File: src/rtl/neg_accumulate.sv
// neg_accumulate
//   Streaming signed add/subtract accumulator. Each accepted beat is extended
//   to accumulator width, optionally negated, and added into a saturating
//   accumulator. After an effective frame length of beats, the frame total is
//   registered onto a valid/ready output. It is held there until consumed.
//
// Ports
//   clk        rising-edge clock
//   rst        asynchronous active-high reset
//   clear      synchronous abort of the current frame and any pending result
//   len        beats per frame, sampled on the first beat of a frame (0 -> 1)
//   in_data    input sample (BW_IN bits, signedness set by IN_SIGNED)
//   in_sub     1 = subtract this sample, 0 = add it
//   in_valid   input beat valid
//   in_ready   registered; stage can accept a beat
//   out_data   signed frame total (BW_ACC bits)
//   out_sat    saturation happened at least once during the frame
//   out_valid  frame total valid
//   out_ready  downstream accepts the frame total
module neg_accumulate #(
  parameter int BW_IN     = 16,
  parameter int BW_ACC    = 32,
  parameter int LEN_BW    = 8,
  parameter int IN_SIGNED = 1
) (
  input  logic              clk,
  input  logic              rst,
  input  logic              clear,
  input  logic [LEN_BW-1:0] len,
  input  logic [BW_IN-1:0]  in_data,
  input  logic              in_sub,
  input  logic              in_valid,
  output logic              in_ready,
  output logic [BW_ACC-1:0] out_data,
  output logic              out_sat,
  output logic              out_valid,
  input  logic              out_ready
);

  localparam int PAD_W = BW_ACC - BW_IN;
  localparam logic signed [BW_ACC-1:0] ACC_MAX = {1'b0, {(BW_ACC-1){1'b1}}};
  localparam logic signed [BW_ACC-1:0] ACC_MIN = {1'b1, {(BW_ACC-1){1'b0}}};
  localparam logic [LEN_BW-1:0] LEN_ONE = {{(LEN_BW-1){1'b0}}, 1'b1};
  localparam logic [LEN_BW:0]   CNT_ONE = {{LEN_BW{1'b0}}, 1'b1};

  typedef enum logic {ST_ACC, ST_OUT} state_t;

  // The wide sum overflows the accumulator range exactly when its two top
  // bits disagree.
  function automatic logic sat_ovf(input logic signed [BW_ACC:0] s);
    return s[BW_ACC] ^ s[BW_ACC-1];
  endfunction

  function automatic logic signed [BW_ACC-1:0] sat_clip(input logic signed [BW_ACC:0] s);
    if (sat_ovf(s)) return s[BW_ACC] ? ACC_MIN : ACC_MAX;
    return s[BW_ACC-1:0];
  endfunction

  state_t                    state, state_n;
  logic signed [BW_ACC-1:0]  acc, acc_n;
  logic [LEN_BW:0]           cnt, cnt_n;
  logic                      sat_q, sat_n;
  logic [LEN_BW-1:0]         len_q, len_q_n;
  logic                      in_ready_n;
  logic                      out_valid_n;
  logic [BW_ACC-1:0]         out_data_n;
  logic                      out_sat_n;

  logic                      accept;
  logic                      first_beat;
  logic signed [BW_ACC-1:0]  ext_p0;
  logic signed [BW_ACC-1:0]  term_p0;
  logic signed [BW_ACC-1:0]  base_p0;
  logic signed [BW_ACC:0]    sum_p0;
  logic signed [BW_ACC-1:0]  res_p0;
  logic                      hit_p0;
  logic                      sat_acc_p0;
  logic [LEN_BW-1:0]         len_eff_in;
  logic [LEN_BW:0]           eff_len;
  logic [LEN_BW:0]           cnt_inc;

  assign accept     = in_valid && in_ready;
  assign first_beat = (cnt == '0);

  // Stage p0: extend, negate, accumulate and saturate the incoming beat
  always_comb begin
    ext_p0     = (IN_SIGNED != 0) ? {{PAD_W{in_data[BW_IN-1]}}, in_data}
                                  : {{PAD_W{1'b0}}, in_data};
    term_p0    = in_sub ? -ext_p0 : ext_p0;
    base_p0    = first_beat ? '0 : acc;
    sum_p0     = {base_p0[BW_ACC-1], base_p0} + {term_p0[BW_ACC-1], term_p0};
    hit_p0     = sat_ovf(sum_p0);
    res_p0     = sat_clip(sum_p0);
    sat_acc_p0 = (first_beat ? 1'b0 : sat_q) | hit_p0;
    len_eff_in = (len == '0) ? LEN_ONE : len;
    // The first beat compares against the length being sampled right now.
    eff_len    = first_beat ? {1'b0, len_eff_in} : {1'b0, len_q};
    cnt_inc    = cnt + CNT_ONE;
  end

  always_comb begin
    state_n     = state;
    acc_n       = acc;
    cnt_n       = cnt;
    sat_n       = sat_q;
    len_q_n     = len_q;
    in_ready_n  = in_ready;
    out_valid_n = out_valid;
    out_data_n  = out_data;
    out_sat_n   = out_sat;
    if (clear) begin
      state_n     = ST_ACC;
      acc_n       = '0;
      cnt_n       = '0;
      sat_n       = 1'b0;
      in_ready_n  = 1'b1;
      out_valid_n = 1'b0;
      out_data_n  = '0;
      out_sat_n   = 1'b0;
    end else begin
      case (state)
        ST_ACC: begin
          // in_ready comes up on the first edge after reset is released.
          in_ready_n = 1'b1;
          if (accept) begin
            if (first_beat) len_q_n = len_eff_in;
            if (cnt_inc == eff_len) begin
              state_n     = ST_OUT;
              in_ready_n  = 1'b0;
              out_valid_n = 1'b1;
              out_data_n  = res_p0;
              out_sat_n   = sat_acc_p0;
              acc_n       = '0;
              cnt_n       = '0;
              sat_n       = 1'b0;
            end else begin
              acc_n = res_p0;
              cnt_n = cnt_inc;
              sat_n = sat_acc_p0;
            end
          end
        end
        ST_OUT: begin
          if (out_ready) begin
            state_n     = ST_ACC;
            in_ready_n  = 1'b1;
            out_valid_n = 1'b0;
            acc_n       = '0;
            cnt_n       = '0;
            sat_n       = 1'b0;
          end
        end
        default: begin
          state_n     = ST_ACC;
          in_ready_n  = 1'b0;
          out_valid_n = 1'b0;
        end
      endcase
    end
  end

  // Stage p1: frame state and registered output
  always_ff @(posedge clk or posedge rst) begin
    if (rst) begin
      state     <= ST_ACC;
      acc       <= '0;
      cnt       <= '0;
      sat_q     <= 1'b0;
      len_q     <= '0;
      in_ready  <= 1'b0;
      out_valid <= 1'b0;
      out_data  <= '0;
      out_sat   <= 1'b0;
    end else begin
      state     <= state_n;
      acc       <= acc_n;
      cnt       <= cnt_n;
      sat_q     <= sat_n;
      len_q     <= len_q_n;
      in_ready  <= in_ready_n;
      out_valid <= out_valid_n;
      out_data  <= out_data_n;
      out_sat   <= out_sat_n;
    end
  end

endmodule

File: config.mk
export PLATFORM = ihp-sg13g2
export DESIGN_NAME = neg_accumulate
export DESIGN_NICKNAME = d
export VERILOG_FILES = /design/src/rtl/neg_accumulate.sv
export SDC_FILE = /design/constraint.sdc
export NUM_CORES = 1
export LEC_CHECK = 0
export ABC_AREA = 1
export CORE_ASPECT_RATIO = 1.5
export CORE_MARGIN = 20
export CORE_UTILIZATION = 55
export DETAILED_ROUTE_END_ITERATION = 16
export DONT_BUFFER_PORTS = 1
export PLACE_DENSITY_LB_ADDON = 0.05
export SLEW_MARGIN = 20
export SYNTH_ARGS = -nofsm -noshare
export SYNTH_HDL_FRONTEND = slang
export SYNTH_SLANG_ARGS = --single-unit
File: constraint.sdc
create_clock -name clk -period 4.23 [get_ports clk]
set_clock_uncertainty 0.15 [all_clocks]
set_input_delay 0 -clock clk [delete_from_list [all_inputs] [get_ports clk]]
set_output_delay 0 -clock clk [all_outputs]
set_load 0.05 [all_outputs]
## Yosys cells after proc, flatten, opt, wreduce, memory -nomap -nowiden

Index checks and enable logic that the tools add are counted.

- Add/sub/neg operators: 3
- Equal/unequal tests: 5
- Multiplexer cells: 46
- Bitwise operators: 4
- Reduce and logical (&&, ||, !) cells: 9

Operators with widths:

| operator | count |
|---|---|
| 32-bit 2-to-1 mux | 13 |
| 32-bit case mux with 2 select lines | 1 |
| 9-bit 2-to-1 mux | 4 |
| 32-bit by 32-bit adder with 33-bit output | 1 |
| 16-bit negation with 32-bit output | 1 |
| 1-bit 2-to-1 mux | 21 |
| 9-bit case mux with 2 select lines | 1 |
| 8-bit 2-to-1 mux | 2 |
| 9-bit by 1-bit adder with 9-bit output (second input constant) | 1 |
| 9-bit by 8-bit equality test with 1-bit output | 1 |
| 9-bit logical NOT | 1 |
| 3-bit inequality test (second input constant) | 3 |
| 8-bit logical NOT | 1 |
| 1-bit case mux with 2 select lines | 4 |
| 3-bit AND reduction | 2 |
| 4-bit AND reduction | 1 |
| 2-bit nonzero test | 2 |
| 2-bit inequality test (second input constant) | 1 |
| 1-bit NOT | 2 |
| 2-bit AND reduction | 1 |
| 1-bit logical AND | 1 |
| 1-bit bitwise OR | 1 |
| 1-bit XOR | 1 |

- Register bits: 86
- Bits of input ports: 30
- Output and inout bits: 35
- Logic and storage cells: 76

## Logic depth before layout (Yosys ltp)

- Word-level depth: 10
- Depth in mapped cells: 45
- Depth with buffers taken out: 42

## Worst setup path before layout

Ideal clock, no wire load.

- Path kind: register -> register
- Start point: register cnt[0]
- End point: register out_data[19]
- Setup time: 0.130 ns
- Data arrival time: 2.858 ns
- Data required time: 3.950 ns
- Path slack: 1.091 ns
- Cell stages (with the launch flop): 41
- Buffers on the path: 2
- Period minus slack after synthesis: 3.139 ns
- Path through: dfrbpq_1 -> nor2_2 -> nor2b_1 -> nand2_2 -> buf_4 -> nand2_1 -> nor2_1 -> nor2_1 -> nand3_1 -> nand2_1 -> nand3_1 -> nand2_1 -> nand2_1 -> nand2_2 -> nand2_1 -> nand2_1 -> nand3_1 -> nand2_1 -> [5 not listed] -> nand2_2 -> nand3_1 -> nand2_2 -> nand3_1 -> nand2_2 -> nand3_1 -> nand2_2 -> nand3_1 -> nand2_2 -> nand3_1 -> nand2_2 -> nand3_1 -> nand2_1 -> nand2_2 -> buf_8 -> nand2_1 -> nand2_1 -> o21ai_1

- Word-level cells in the longest chain between the ends: 10
- Elaborated cells on any way between the ends: 17
- Classes of those cells: 2 x add/sub; 1 x eq/ne; 10 x mux; 1 x bitwise; 3 x reduce/logical

RTL lines:

| what | line | text |
|---|---|---|
| start, declared | 61 | `logic [LEN_BW:0] cnt, cnt_n;` |
| start signal, assigned | 177 | `cnt <= cnt_n;` |
| 9-bit logical NOT | 83 | `assign first_beat = (cnt == '0);` |
| 32-bit 2-to-1 mux | 90 | `base_p0 = first_beat ? '0 : acc;` |
| 32-bit by 32-bit adder with 33-bit output | 91 | `sum_p0 = {base_p0[BW_ACC-1], base_p0} + {term_p0[BW_ACC-1], term_p0};` |
| 32-bit 2-to-1 mux / 1-bit XOR (equally long branches) | 55, 51 |  |
| 32-bit 2-to-1 mux / 1-bit 2-to-1 mux (equally long branches) | 55 | `if (sat_ovf(s)) return s[BW_ACC] ? ACC_MIN : ACC_MAX;` |
| 32-bit 2-to-1 mux | 56 | `return s[BW_ACC-1:0];` |
| 32-bit 2-to-1 mux | 127 | `if (cnt_inc == eff_len) begin` |
| 32-bit 2-to-1 mux | 125 | `if (accept) begin` |
| 32-bit 2-to-1 mux | 121 | `case (state)` |
| 32-bit 2-to-1 mux | 111 | `if (clear) begin` |
| end signal, assigned | 182 | `out_data <= out_data_n;` |
| end, declared | 34 | `output logic [BW_ACC-1:0] out_data,` |

Several ways; a longest one is shown, not always the timed one. The select of a mux whose other input is x is not followed.
A chain may end at the register's enable or synchronous reset.

## Worst setup path in the final report

- Start point: register cnt[0]
- End point: register out_data[1]

Same word-level chain as after synthesis.

==> results.json <==
{
  "grt.metal3_usage": 0.124,
  "p_sw_uw": 745,
  "std_cell_rows": 43,
  "grt_pass1_vias": 5064,
  "r2r_setup_slack_ps": 460,
  "grt_overflow_total": 0,
  "worstHoldPathType": "primary input to register",
  "diodes": 0,
  "p_clk_frac": 0.295,
  "synth_top_area_frac": 0.403,
  "drv_fanout": 1,
  "synthCells": 802,
  "detail_route.wl_per_cell_um": 21.9,
  "nets": 893,
  "cts_tree": "built",
  "fin_setup_tns_ps": 0,
  "syn-num-nets": 832,
  "layout_commonest_cell": "nand2_1",
  "seq_area_frac_synth": 0.403,
  "worst_pin_slew_ps": 347,
  "p_sw_frac": 0.262,
  "io_buffers": 0,
  "slew_violations": 0,
  "clkTransAtPathRegs_ps": 30,
  "tap_cells": 0,
  "fmax_mhz": 265,
  "whs_path_depth": 9,
  "cts.path.max_buffers": 2,
  "routed_wl_um": 19100,
  "via_per_inst": 5.73,
  "grt_busiest_layer": "Metal2",
  "end_kind": "register",
  "syn_area_um2": 10500,
  "drv_cap": 0,
  "clk_latency_ps": 300,
  "vias": 4989,
  "path_buf_inv": 3,
  "syn2layout_area_growth_pct": 10.8,
  "post-place-ws_ps": 312,
  "ys_ff_latch": 86,
  "die-area_um2": 31900,
  "grt_pass1_wl_um": 31400,
  "cts_root_buffer": "buf_8",
  "setup_ws_ps": 457,
  "drt_pre_antenna_iters": 4,
  "max_stage_delay_ps": 230,
  "crit_slowest_cell": "dfrbpq_1",
  "worst_r2r_path_depth": 42,
  "ir_drop_v": 0.00416,
  "route.detailed.drc": 0,
  "numCtsBuffers": 17,
  "powerDensity_nw_per_um2": 246,
  "drive_above_1_share": 0.0815,
  "grt.metal4_usage": 0,
  "combPwrFrac": 0.238,
  "violations": "fanout limit",
  "setup_viol": 0,
  "hold_viol": 0,
  "antenna_found_initial": 0,
  "grt_start_max_net_pins": 17,
  "worst-setup-path-type": "register to register",
  "die_x_um": 153,
  "status": "complete, but fails checks",
  "yosys-top-cells-area": "dfrbpq_1 (40%), nand2_1 (14%), o21ai_1 (9.8%)",
  "p_int_uw": 2100,
  "core_area_um2": 18300,
  "period_needed_ps": 3770,
  "io_pins": 65,
  "path_depth": 42,
  "wl_metal2_um": 10700,
  "worst_ep_arrival_time_ps": 3780,
  "dr_wl_metal4_um": 285,
  "cts_setup_buffers": 0,
  "final_cell_mix": "nand2_1 (200), inv_1 (121), o21ai_1 (113)",
  "leakage_uw": 0.473,
  "startpoint_type": "register",
  "max_slew_margin": 0.862,
  "yosysUniqueCellTypes": 30,
  "use_metal2": 0.219,
  "rsz0062_at_grt": "no",
  "die_y_um": 209,
  "cpMostUsedCell": "nand3_1",
  "first_iter_violations": 245,
  "htreeDepth": 4,
  "yosys_warnings": 1,
  "required_ps": 4240,
  "hpwl_um": 15200,
  "drtAntennaViolNets": 0,
  "place_congestion": 0.527,
  "seq_power_share": 0.468,
  "route.metal3.wl_um": 8100,
  "path_max_fanout": 8,
  "synth.avg_cell_area_um2": 13.0,
  "final.fill_count": 1005,
  "synth_area_leader_cell": "dfrbpq_1",
  "grt_util_all_layers": 0.0829,
  "clock-sinks": 86,
  "finalCritPeriodShare": 0.892,
  "cp_top_family": "simple AND/OR/NAND/NOR gates",
  "initial_core_util": 0.573
}
==> synth_stat cells <==
| cell type | instances |
|---|---|
| nand3b_1 | 2 |
| nor4_1 | 1 |
| nor3_1 | 12 |
| nand2_2 | 36 |
| buf_4 | 3 |
| nor2_2 | 7 |
| and3_1 | 1 |
| a21o_1 | 5 |
| inv_4 | 1 |
| a21oi_1 | 15 |
| nand2_1 | 200 |
| nor3_2 | 1 |
| or2_1 | 3 |
| xnor2_1 | 31 |
| dfrbpq_1 | 86 |
| nor2b_2 | 3 |
| xor2_1 | 38 |
| inv_1 | 111 |
| or3_1 | 1 |
| and2_1 | 2 |
| o21ai_1 | 113 |
| a21oi_2 | 1 |
| nand3_1 | 40 |
| nor2_1 | 41 |
| nor2b_1 | 10 |
| nand2b_1 | 3 |
| buf_2 | 2 |
| buf_8 | 6 |
| buf_1 | 22 |
| nand4_1 | 5 |
==> worst reg2reg max path: cells and delay by family, from the launching register on <==
kind / cells / stage delay (ps)
and+or+nand+nor: 38 / 2790
buffers and inverters: 3 / 430
DFF: 1 / 230
AOI/OAI and AO/OA: 1 / 50
==> flip-flops by register name, summed over array words and instances, names as in the netlist <==
register   cells
out_data      32
len_q          8
out_sat        1
out_valid      1
in_ready       1
acc           32
state          1
cnt            9
sat_q          1
==> worst paths after layout <==
kind                             startpoint           to
max in group asynchronous               rst       acc[4]
worst min register to register     len_q[6]     len_q[6]
worst max-delay path                 cnt[0]  out_data[1]
worst min-delay path            in_data[15]      acc[16]
worst max register to register       cnt[0]  out_data[1]
min in group asynchronous               rst      acc[22]
==> area by class of cell <==
class,instances,area (um^2),area share
sequential,86,4210,0.364
clock inverter,10,54.4,0.00470
inverter,112,615,0.0531
timing repair buffer,75,689,0.0595
clock buffer,17,749,0.0647
multi-input combinational,571,5260,0.454
==> routing by layer <==
layer,vias to the layer above,share of wire
Metal4,0,0.015
Metal5,-,0
Metal2,2238,0.56
Metal3,53,0.43
Metal1,2698,-
==> cells by family after synthesis <==
| kind of cell | count (synthesis) | share of synthesized area |
|---|---|---|
| simple gates | 368 | 0.289 |
| buf+inv | 145 | 0.0935 |
| compound gates | 134 | 0.119 |
| flops | 86 | 0.403 |
| xor+xnor | 69 | 0.0958 |
==> metrics by stage <==
step	power, uW	utilization	cell area (um^2)	instances	hold slack [ps]
2_1_floorplan	1870	-	10500	802	-68.5
3_3_place_gp	1980	0.577	10500	829	-61.3
3_5_place_dp	2000	0.577	10500	829	-54.1
4_1_cts	2860	0.634	11600	871	33.0
5_1_grt	2990	0.635	11600	871	70.2
6_report	2840	0.635	11600	871	51.7
==> power by group through the flow <==
stage | combinational, uW | sequential [uW] | clock, uW
after CTS | 674 | 1330 | 852
after floorplan | 538 | 1330 | 0
final | 676 | 1330 | 839
after global routing | 766 | 1340 | 885
after detailed placement | 656 | 1340 | 0
after global placement | 645 | 1340 | 0
==> repair_timing <==
action / CTS / global route
setup endpoints to repair: 0 / 51
hold endpoints to repair: 45 / 0
gates resized for setup: 0 / 5
hold buffers: 15 / 0
Power figures use the tool's default switching activity.
